### src/rtl/frame_checker_sat8.sv
// Eight-bit up-counter that sticks at 255 instead of wrapping.
module frame_checker_sat8 (
    input  logic       clk,
    input  logic       rst,
    input  logic       inc,
    output logic [7:0] count
);

    // Count increment requests, holding at the top value.
    always_ff @(posedge clk) begin
        if (rst) begin
            count <= 8'd0;
        end else if (inc && (count != 8'hFF)) begin
            count <= count + 8'd1;
        end
    end

endmodule

### config.mk
export PLATFORM = ihp-sg13g2
export DESIGN_NAME = frame_checker_sat8
export DESIGN_NICKNAME = d
export VERILOG_FILES = /design/src/rtl/frame_checker_sat8.sv
export SDC_FILE = /design/constraint.sdc
export NUM_CORES = 1
export LEC_CHECK = 0
export ABC_AREA = 1
export BUFFER_PORTS_ARGS = -buffer_cell sg13g2_buf_1
export CELL_PAD_IN_SITES_DETAIL_PLACEMENT = 0
export CELL_PAD_IN_SITES_GLOBAL_PLACEMENT = 1
export CORE_AREA = 20 20 83 86
export DETAILED_ROUTE_END_ITERATION = 7
export DIE_AREA = 0 0 103 106
export MAX_ROUTING_LAYER = Metal4
export PLACE_DENSITY_LB_ADDON = 0.25
export SETUP_SLACK_MARGIN = 0.4
export SYNTH_ARGS = -nofsm -noshare
export SYNTH_HDL_FRONTEND = slang
export SYNTH_SLANG_ARGS = --single-unit
### constraint.sdc
create_clock -name clk -period 1.25 [get_ports clk]
set_clock_uncertainty 0.1 [all_clocks]
set_input_delay 0.0625 -clock clk [delete_from_list [all_inputs] [get_ports clk]]
set_output_delay 0.0625 -clock clk [all_outputs]
set_load 0.005 [all_outputs]
# ---- Yosys cells after proc, flatten, opt, wreduce, memory -nomap -nowiden
# Cells that the tools add are included.
dict set report op_classes {
  n_addsub 1
  multipliers 0
  div_mod_pow 0
  magnitude_cmp 0
  n_eq_ne 1
  n_shift 0
  muxes 0
  bitwise_logic 0
  reduce_logical 1
}
# cell n
set ops {}
lappend ops {{adder 8 x 1 -> 8 bit, second input constant} 1}
lappend ops {{!= test 8 bit, second input constant} 1}
lappend ops {{logical AND 1 bit} 1}
dict set report word_totals {
  reg_bits 8
  latchBits 0
  mem_bits_rw 0
  rom_bits 0
  output_inout_bits 8
  wordCells 4
  memories 0
}

# ---- Depth between registers and ports, before layout
# Gate-level depths: netlist of run 1.
dict set report depth {
  depth_word 2
  mapped_depth 7
  ltp_nobuf 7
}

# ---- Least setup slack after synthesis of run 1
# OpenSTA, ideal clock, no wires.
dict set report synth_path {
  path_kind {reg2reg}
  from {reg count[0]}
  to {reg count[0]}
  setup_time_ps 123
  t_arrival_ps 809
  required_ps 1027
  setup_slack_ps 218
  stages_incl_launch_ff 7
  n_path_buf 0
  synth_period_minus_slack_ps 1032
  path_cell_list {dfrbpq_1 -> nand2_2 -> nor3_2 -> nand4_1 -> nand2_2 -> nand2_1 -> a21oi_1}
}
dict set report synth_via {
  elab_chain_cells 2
}
# element line
set synth_rtl {}
lappend synth_rtl {{start: declaration} 6} ;# output logic [7:0] count
lappend synth_rtl {{start signal: assignment} 14} ;# count <= count + 8'd1;
lappend synth_rtl {{branches (longest 2 deep; another with adder 8 x 1 -> 8 bit)} n/a}
# Parallel ways; which one is timed is not known.
# A chain may end at the register's enable or synchronous reset.

# ---- Final worst setup path of run 1
dict set report layout_path {
  from {reg count[3]}
  to {reg count[2]}
}
dict set report layout_via {
  elab_chain_cells 2
}
# element line
set layout_rtl {}
lappend layout_rtl {{!= test 8 bit} 13} ;# end else if (inc && (count != 8'hFF)) begin
lappend layout_rtl {{logical AND 1 bit} 13}
# No other way between the ends.

==> results.tsv, run 1 <==
metric	value	unit
outcome	finished clean	
unrepaired setup endpoints after global routing	true	
Synth area leaders	dfrbpq_1 (50%), nand2_1 (9.2%), a21oi_1 (8.0%)	
fin util	28.3	%
highest clock rate	999	MHz
cell accounting for the most synthesized area	dfrbpq_1	
most frequent cells in the layout	buf_1 (21), tiehi (8), nand2_1 (7), inv_1 (6), a21oi_1 (6)	
vias in the first global route	426	
mapped cell area	789	µm²
max-fanout violation count	0	
Die Wd	103	µm
WS Path Type	reg2reg	
drt pass-1 iters	4	
GRT Total Usage	3.23	%
I/O pins	11	
Syn. warnings	1	
P_sw	0.0849	mW
crit path buf inv count	1	
most common cell after layout, fill and taps aside	buf_1	
Clock Root Buffer	buf_2	
Worst Path Required	1.18	ns
crit-path cells	inv_2 > nor3_2 > nand4_1 > nand2_2 > nand2_1 > a21oi_1	
Slew Limit Fails	0	
clk slew on worst S/H paths	0.06	ns
largest net degree at the start of global routing	8	
Routed Antenna Nets	0	
Yosys top cell area share	49.7	%
PwrDens	472	mW/mm²
number of antenna violations at the first check in global routing	0	
Synth cell types	14	
Well-Tap Cells	0	
Finish-stage setup viols	0	
routed len/inst	18.8	µm
Worst Tran Pin Value	0.177	ns
Data arrival, critical path	0.93	ns
Hold Path Class	in2reg	
Switching Share	16.8	%
Seq cells post-synth	8	
input/output buffers	10	
post-synthesis sequential area ratio	49.7	%
combinational share of power	5.7	%
Die ar.	0.0109	mm²
Tmin final	1.00	ns
Max Cap Viol	0	
Top reg by flops	count	
Max clock buf depth	2	
Mapped Avg Cell Area	14.6	µm²
design area	0.00107	mm²
max reg flops	8	
total power	0.505	mW
grt ovf	0	
Hold Violations, Final	0	
TritonCTS Buffers	3	
relative slew slack	92.9	%
Ant. Diodes	0	
Final HPWL DP	1180	µm
total negative slack	0	ns
post-synthesis cell count	54	
Final Cycle Share	80.1	%
Int Pwr	0.420	mW
P_leak	167	nW
CTS sink cnt	8	
layout cell share with drive strength beyond 1	24.4	%
CP endpoint kind	flop	
sequential share of power	70.4	%
final std cells w/o fill	86	
latest clock arrival within the worst-skew pair	0.16	ns
Via density	4.63	
htree depth	1	
Syn-to-layout area delta	35.4	%
Post-layout nets	90	
DR iter-0 viols	7	
CP max stage cell	dfrbpq_2	
Worst VDD drop	2.07	mV
worst-path maximum fanout	7	
height of the die	106	µm
core outline area	0.00377	mm²
Inst Count DP	72	
clock share of power	23.8	%
CTS tree	done	
Critical Path Max Stage Delay	0.21	ns
largest registers	count: 8 flops	
via count	398	
gpl congestion	0.580	
# rows	16	
first-pass GRT wire length	2590	µm
DRC	0	
final wirelength	1620	µm
crit-path leading delay family	simple AND/OR/NAND/NOR gates	
initial core utilization	20.9	%
CP startpoint kind	flop	
Placed Area	934	µm²
synthesized netlist by cell type (all sizes together):
cell type,n
a21oi,7
dfrbpq,8
inv,8
nand2,12
nand3,5
nand4,1
nor2,4
nor2b,1
nor3,3
o21ai,1
tiehi,1
xnor2,3
worst reg2reg max path: cells and delay by family, from the launching register on:
kind                   cells  stage delay [ns]
AOI/OAI and AO/OA          1             0.06
buffers and inverters      1             0.04
DFF                        1             0.21
and+or+nand+nor            4             0.46
area by class of cell:
| type | instances | area, µm² |
|---|---|---|
| sequential | 8 | 401 |
| fill | 281 | 2710 |
| clock buffer | 4 | 34.5 |
| inverter | 8 | 47.2 |
| tie | 8 | 58.1 |
| timing repair buffer | 21 | 154 |
| multi-input combinational | 37 | 374 |
layer usage:
layer	up-vias	global-route usage [%]	routed length (µm)
Metal3	2	4.05	746
Metal1	235	-	-
Metal2	161	5.33	864
Metal5	-	-	0
Metal4	0	0	6
worst paths after layout:
check	from	cells after the start	endpoint	slack (ns)
max	count[3]	6	count[2]	0.25
min	rst	2	count[4]	0.04
max reg2reg	count[3]	6	count[2]	0.25
min reg2reg	count[3]	2	count[3]	0.23
power groups by stage:
stage	clock [mW]	combinational [mW]	sequential, mW
2_1_floorplan	0	0.0136	0.362
3_3_place_gp	0	0.0246	0.362
3_5_place_dp	0	0.0246	0.362
4_1_cts	0.128	0.0282	0.355
5_1_grt	0.139	0.0338	0.355
6_report	0.120	0.0288	0.356
stage by stage:
step           setup WS, ns  hold slack, ns
6_report              0.249          0.0448
5_1_grt               0.193          0.0598
4_1_cts               0.212          0.0642
3_5_place_dp          0.204           0.214
3_3_place_gp          0.210           0.214
2_1_floorplan         0.246          0.0152
cells by family (layout without fill, tap and decap cells):
kind of cell / Yosys count / after routing / share of synthesized area [%]
and+or+nand+nor: 26 / 26 / 29.2
buffers and inverters: 8 / 33 / 5.52
DFF: 8 / 8 / 49.7
xor gates and xnor gates: 3 / 3 / 5.52
AOI/OAI and AO/OA: 8 / 8 / 9.20
other: 1 / 8 / 0.920
what timing repair did:
| action | in CTS | in global routing |
|---|---|---|
| gates resized for setup | 0 | 9 |
| setup buffers | 5 | 5 |
| pin swaps | 4 | 3 |
| hold buffers | 0 | 0 |
| setup endpoints to repair | 8 | 8 |
No activity file was read; power rests on OpenSTA's default activity.
==> inputs of run 2 (changes only) <==
clock period = 0.83 ns   (was 1.25 ns; I/O delays follow)
==> run 2 against run 1 <==
Against the previous run:
- the run now ends with setup timing unresolved
- worst setup slack got worse by 0.41 ns
- clock power rose by 34%
- non-clock buffer count rose by 6
- largest cell class unchanged
==> results.tsv, run 2 (synthesized netlist as in run 1, its figures left out) <==
metric	value	unit
Top reg by flops	count	
design area	0.00120	mm²
Inst Count DP	87	
CP max stage cell	dfrbpq_2	
sequential share of power	71.6	%
Post-layout nets	96	
Final HPWL DP	1310	µm
failing checks	setup timing	
GRT Total Usage	3.34	%
Critical Path Max Stage Delay	0.21	ns
Hold Violations, Final	0	
Worst VDD drop	3.09	mV
max-fanout violation count	0	
Switching Share	16.6	%
clock share of power	21.5	%
Max clock buf depth	2	
TritonCTS Buffers	3	
unrepaired setup endpoints after global routing	true	
drt pass-1 iters	2	
clk slew on worst S/H paths	0.06	ns
final wirelength	1660	µm
height of the die	106	µm
grt ovf	0	
Routed Antenna Nets	0	
relative slew slack	93.6	%
Clock Root Buffer	buf_2	
Worst Tran Pin Value	0.161	ns
Worst Path Required	0.76	ns
Well-Tap Cells	0	
routed len/inst	18.2	µm
gpl congestion	0.580	
Finish-stage setup viols	8	
crit-path leading delay family	simple AND/OR/NAND/NOR gates	
largest net degree at the start of global routing	8	
worst-path maximum fanout	7	
Post-CTS Hold Buffers	0	
Via density	4.67	
WS Path Type	reg2reg	
PwrDens	621	mW/mm²
vias in the first global route	479	
# rows	16	
Syn-to-layout area delta	52.4	%
layout cell share with drive strength beyond 1	42.9	%
DRC	0	
Placed Area	0.00104	mm²
most frequent cells in the layout	buf_2 (14), buf_1 (12), tiehi (8), inv_1 (7), nand2_2 (7)	
Ant. Diodes	0	
final std cells w/o fill	91	
Data arrival, critical path	0.93	ns
crit-path cells	nand2_2 > nor3_2 > nand4_1 > nand2_2 > nand2_1 > a21oi_1	
latest clock arrival within the worst-skew pair	0.16	ns
cell mode on critical path	nand2_2	
input/output buffers	10	
Final Cycle Share	120	%
DR iter-0 viols	21	
Int Pwr	0.624	mW
outcome	complete, but fails checks	
CTS tree	done	
Tmin final	0.994	ns
highest clock rate	1010	MHz
max reg flops	8	
crit path buf inv count	0	
via count	425	
Die Wd	103	µm
CP endpoint kind	flop	
Hold Path Class	in2reg	
CP startpoint kind	flop	
P_leak	164	nW
I/O pins	11	
combinational share of power	6.8	%
initial core utilization	20.9	%
Worst Slack Setup Final	-0.164	ns
Slew Limit Fails	0	
htree depth	1	
number of antenna violations at the first check in global routing	0	
P_sw	0.124	mW
first-pass GRT wire length	2740	µm
largest registers	count: 8 flops	
most common cell after layout, fill and taps aside	buf_2	
core outline area	0.00377	mm²
CTS sink cnt	8	
Die ar.	0.0109	mm²
Max Cap Viol	0	
==> run 2: changes by cell type in the layout (fill, tap and decap cells not counted), sizes merged <==
cell,before,now
buf,25,30
==> run 2: power groups by stage <==
| stage | Sequential [mW] | Combinational, mW | Clock (mW) |
|---|---|---|---|
| 3_3_place_gp | 0.543 | 0.0439 | 0 |
| 4_1_cts | 0.534 | 0.0470 | 0.172 |
| 3_5_place_dp | 0.543 | 0.0436 | 0 |
| 5_1_grt | 0.535 | 0.0593 | 0.186 |
| 6_report | 0.535 | 0.0511 | 0.161 |
| 2_1_floorplan | 0.544 | 0.0205 | 0 |
==> run 2: cell type report <==
type / instances / area, µm²
multi-input combinational: 37 / 388
tie: 8 / 58.1
clock buffer: 3 / 27.2
timing repair buffer: 27 / 281
inverter: 8 / 45.4
fill: 272 / 2570
sequential: 8 / 403
==> run 2: timing repair <==
action	CTS	global route
resized for setup	18	13
pin swaps	4	4
endpoints found under the setup margin	16	16
setup buffers	0	1
==> run 2: per-stage QoR <==
stage	setup slack, ns	TNS (ns)	total power [mW]	util, %	hold WS (ns)
global route	-0.276	-1.92	0.780	31.9	0.0391
floorplan	-0.174	-1.25	0.565	-	-0.00582
detailed placement	-0.185	-1.10	0.587	27.6	0.202
global placement	-0.200	-1.04	0.587	27.6	0.194
finish	-0.164	-1.20	0.747	31.9	0.0231
CTS	-0.174	-1.21	0.753	30.1	0.0259
==> run 2: path summary, 6_finish.rpt <==
| path | startpoint | endpoint | slack, ns | cells after the start |
|---|---|---|---|---|
| worst min-delay path | rst | count[0] | 0.02 | 2 |
| worst max-delay path | count[0] | count[4] | -0.16 | 6 |
| worst min register to register | count[7] | count[6] | 0.28 | 3 |
| worst max register to register | count[0] | count[4] | -0.16 | 6 |
==> run 2: layer usage <==
metal | wire length (µm) | vias to the layer above | global-route usage (%)
Metal3 | 768 | 2 | 3.75
Metal5 | 0 | - | -
Metal4 | 11 | 0 | 0
Metal1 | - | 247 | -
Metal2 | 876 | 176 | 6.11
==> inputs of run 3 (changes only) <==
SETUP_SLACK_MARGIN = unset   (was 0.4)
==> run 3 against run 2 <==
Against the previous run:
- the flow still finishes with violations (setup timing)
- sequential cell count unchanged
- sequential share of layout area grew 2.8 points
- worst setup slack better by 0.0022 ns
- core utilization shrank 2.7 points
- first-iteration DRC count increased by 4.8%
- largest cell class unchanged
- largest power group unchanged
==> results.tsv, run 3 (synthesized netlist as in run 1, its figures left out) <==
metric	value	unit
outcome	complete, but fails checks	
failing checks	setup timing	
combinational share of power	6.0	%
clock share of power	21.6	%
Hold Path Class	in2reg	
htree depth	1	
sequential share of power	72.4	%
total power	0.739	mW
Tmin final	0.992	ns
WHS Path Cells	2	
Finish-stage setup viols	8	
# rows	16	
Final HPWL DP	1310	µm
PwrDens	672	mW/mm²
crit-path cells	nand2_2 > nor3_2 > nand4_1 > buf_1 > nand3_1 > a21oi_2	
Final Cycle Share	120	%
Die Wd	103	µm
worst-path maximum fanout	4	
Top reg by flops	count	
unrepaired setup endpoints after global routing	true	
height of the die	106	µm
crit-path leading delay family	simple AND/OR/NAND/NOR gates	
total negative slack	-1.16	ns
Worst Slack Setup Final	-0.162	ns
I/O pins	11	
Data arrival, critical path	0.93	ns
Worst VDD drop	3.37	mV
WS Path Type	reg2reg	
CP startpoint kind	flop	
design area	0.00110	mm²
CTS sink cnt	8	
core outline area	0.00377	mm²
drt pass-1 iters	2	
Placed Area	0.00104	mm²
DRC	0	
most frequent cells in the layout	buf_1 (26), inv_1 (8), tiehi (8), nand2_1 (7)	
vias in the first global route	469	
most common cell after layout, fill and taps aside	buf_1	
Post-layout nets	95	
Inst Count DP	87	
fin util	29.1	%
gpl congestion	0.580	
Post-CTS Hold Buffers	0	
first-pass GRT wire length	2690	µm
Die ar.	0.0109	mm²
layout cell share with drive strength beyond 1	21.1	%
latest clock arrival within the worst-skew pair	0.15	ns
Syn-to-layout area delta	39.3	%
final wirelength	1650	µm
Switching Share	16.2	%
largest net degree at the start of global routing	8	
largest registers	count: 8 flops	
pre-CTS WS	-0.185	ns
Int Pwr	0.619	mW
max-fanout violation count	0	
number of antenna violations at the first check in global routing	0	
TritonCTS Buffers	3	
CP max stage cell	dfrbpq_2	
final std cells w/o fill	90	
Worst Reg-to-Reg Cells	6	
Hold Violations, Final	0	
Max Cap Viol	0	
Routed Antenna Nets	0	
via count	427	
Worst Tran Pin Value	0.187	ns
P_leak	166	nW
input/output buffers	10	
CP endpoint kind	flop	
Well-Tap Cells	0	
clk slew on worst S/H paths	0.06	ns
Crit path depth	6	
Post-CTS Setup Bufs	0	
Slew Limit Fails	0	
routed len/inst	18.3	µm
DR iter-0 viols	22	
Worst Path Required	0.77	ns
Max clock buf depth	2	
Ant. Diodes	0	
Via density	4.74	
Hold WS	0.0423	ns
CTS tree	done	
Clock Root Buffer	buf_2	
grt ovf	0	
initial core utilization	20.9	%
highest clock rate	1010	MHz
relative slew slack	92.5	%
crit path buf inv count	1	
max reg flops	8	
P_sw	0.120	mW
Critical Path Max Stage Delay	0.20	ns
GRT Total Usage	3.30	%
[run 3: changes by cell type in the layout (fill, tap and decap cells not counted), sizes merged]
cell / change
buf: -1
[run 3: final cells by class]
class | instances | area [µm²]
Inverter | 8 | 43.5
Fill cell | 279 | 2670
Timing Repair Buffer | 26 | 189
Clock buffer | 3 | 27.2
Multi-Input combinational cell | 37 | 383
Tie cell | 8 | 58.1
Sequential cell | 8 | 399
[run 3: power groups by stage]
| stage | Sequential (mW) | Combinational (mW) | Clock, mW |
|---|---|---|---|
| after floorplan | 0.544 | 0.0205 | 0 |
| after global placement | 0.543 | 0.0439 | 0 |
| after detailed placement | 0.543 | 0.0436 | 0 |
| after CTS | 0.534 | 0.0448 | 0.172 |
| after global routing | 0.534 | 0.0520 | 0.186 |
| final | 0.535 | 0.0445 | 0.159 |
[run 3: final timing paths]
check	startpoint	endpoint	slack (ns)
hold reg to reg	count[7]	count[6]	0.30
setup reg to reg	count[1]	count[3]	-0.16
hold / removal	rst	count[4]	0.04
setup / recovery	count[1]	count[3]	-0.16
[run 3: per-layer routing]
metal	GRT usage (%)	wire (µm)	vias up
Metal5	-	0	-
Metal4	0	37	0
Metal3	3.65	772	5
Metal2	6.11	838	174
Metal1	-	-	248
[run 3: what timing repair did]
item / 4_1_cts / 5_1_grt
pin swaps: 4 / 4
endpoints found under the setup margin: 8 / 8
gates resized for setup: 5 / 2
cloned: 0 / 0
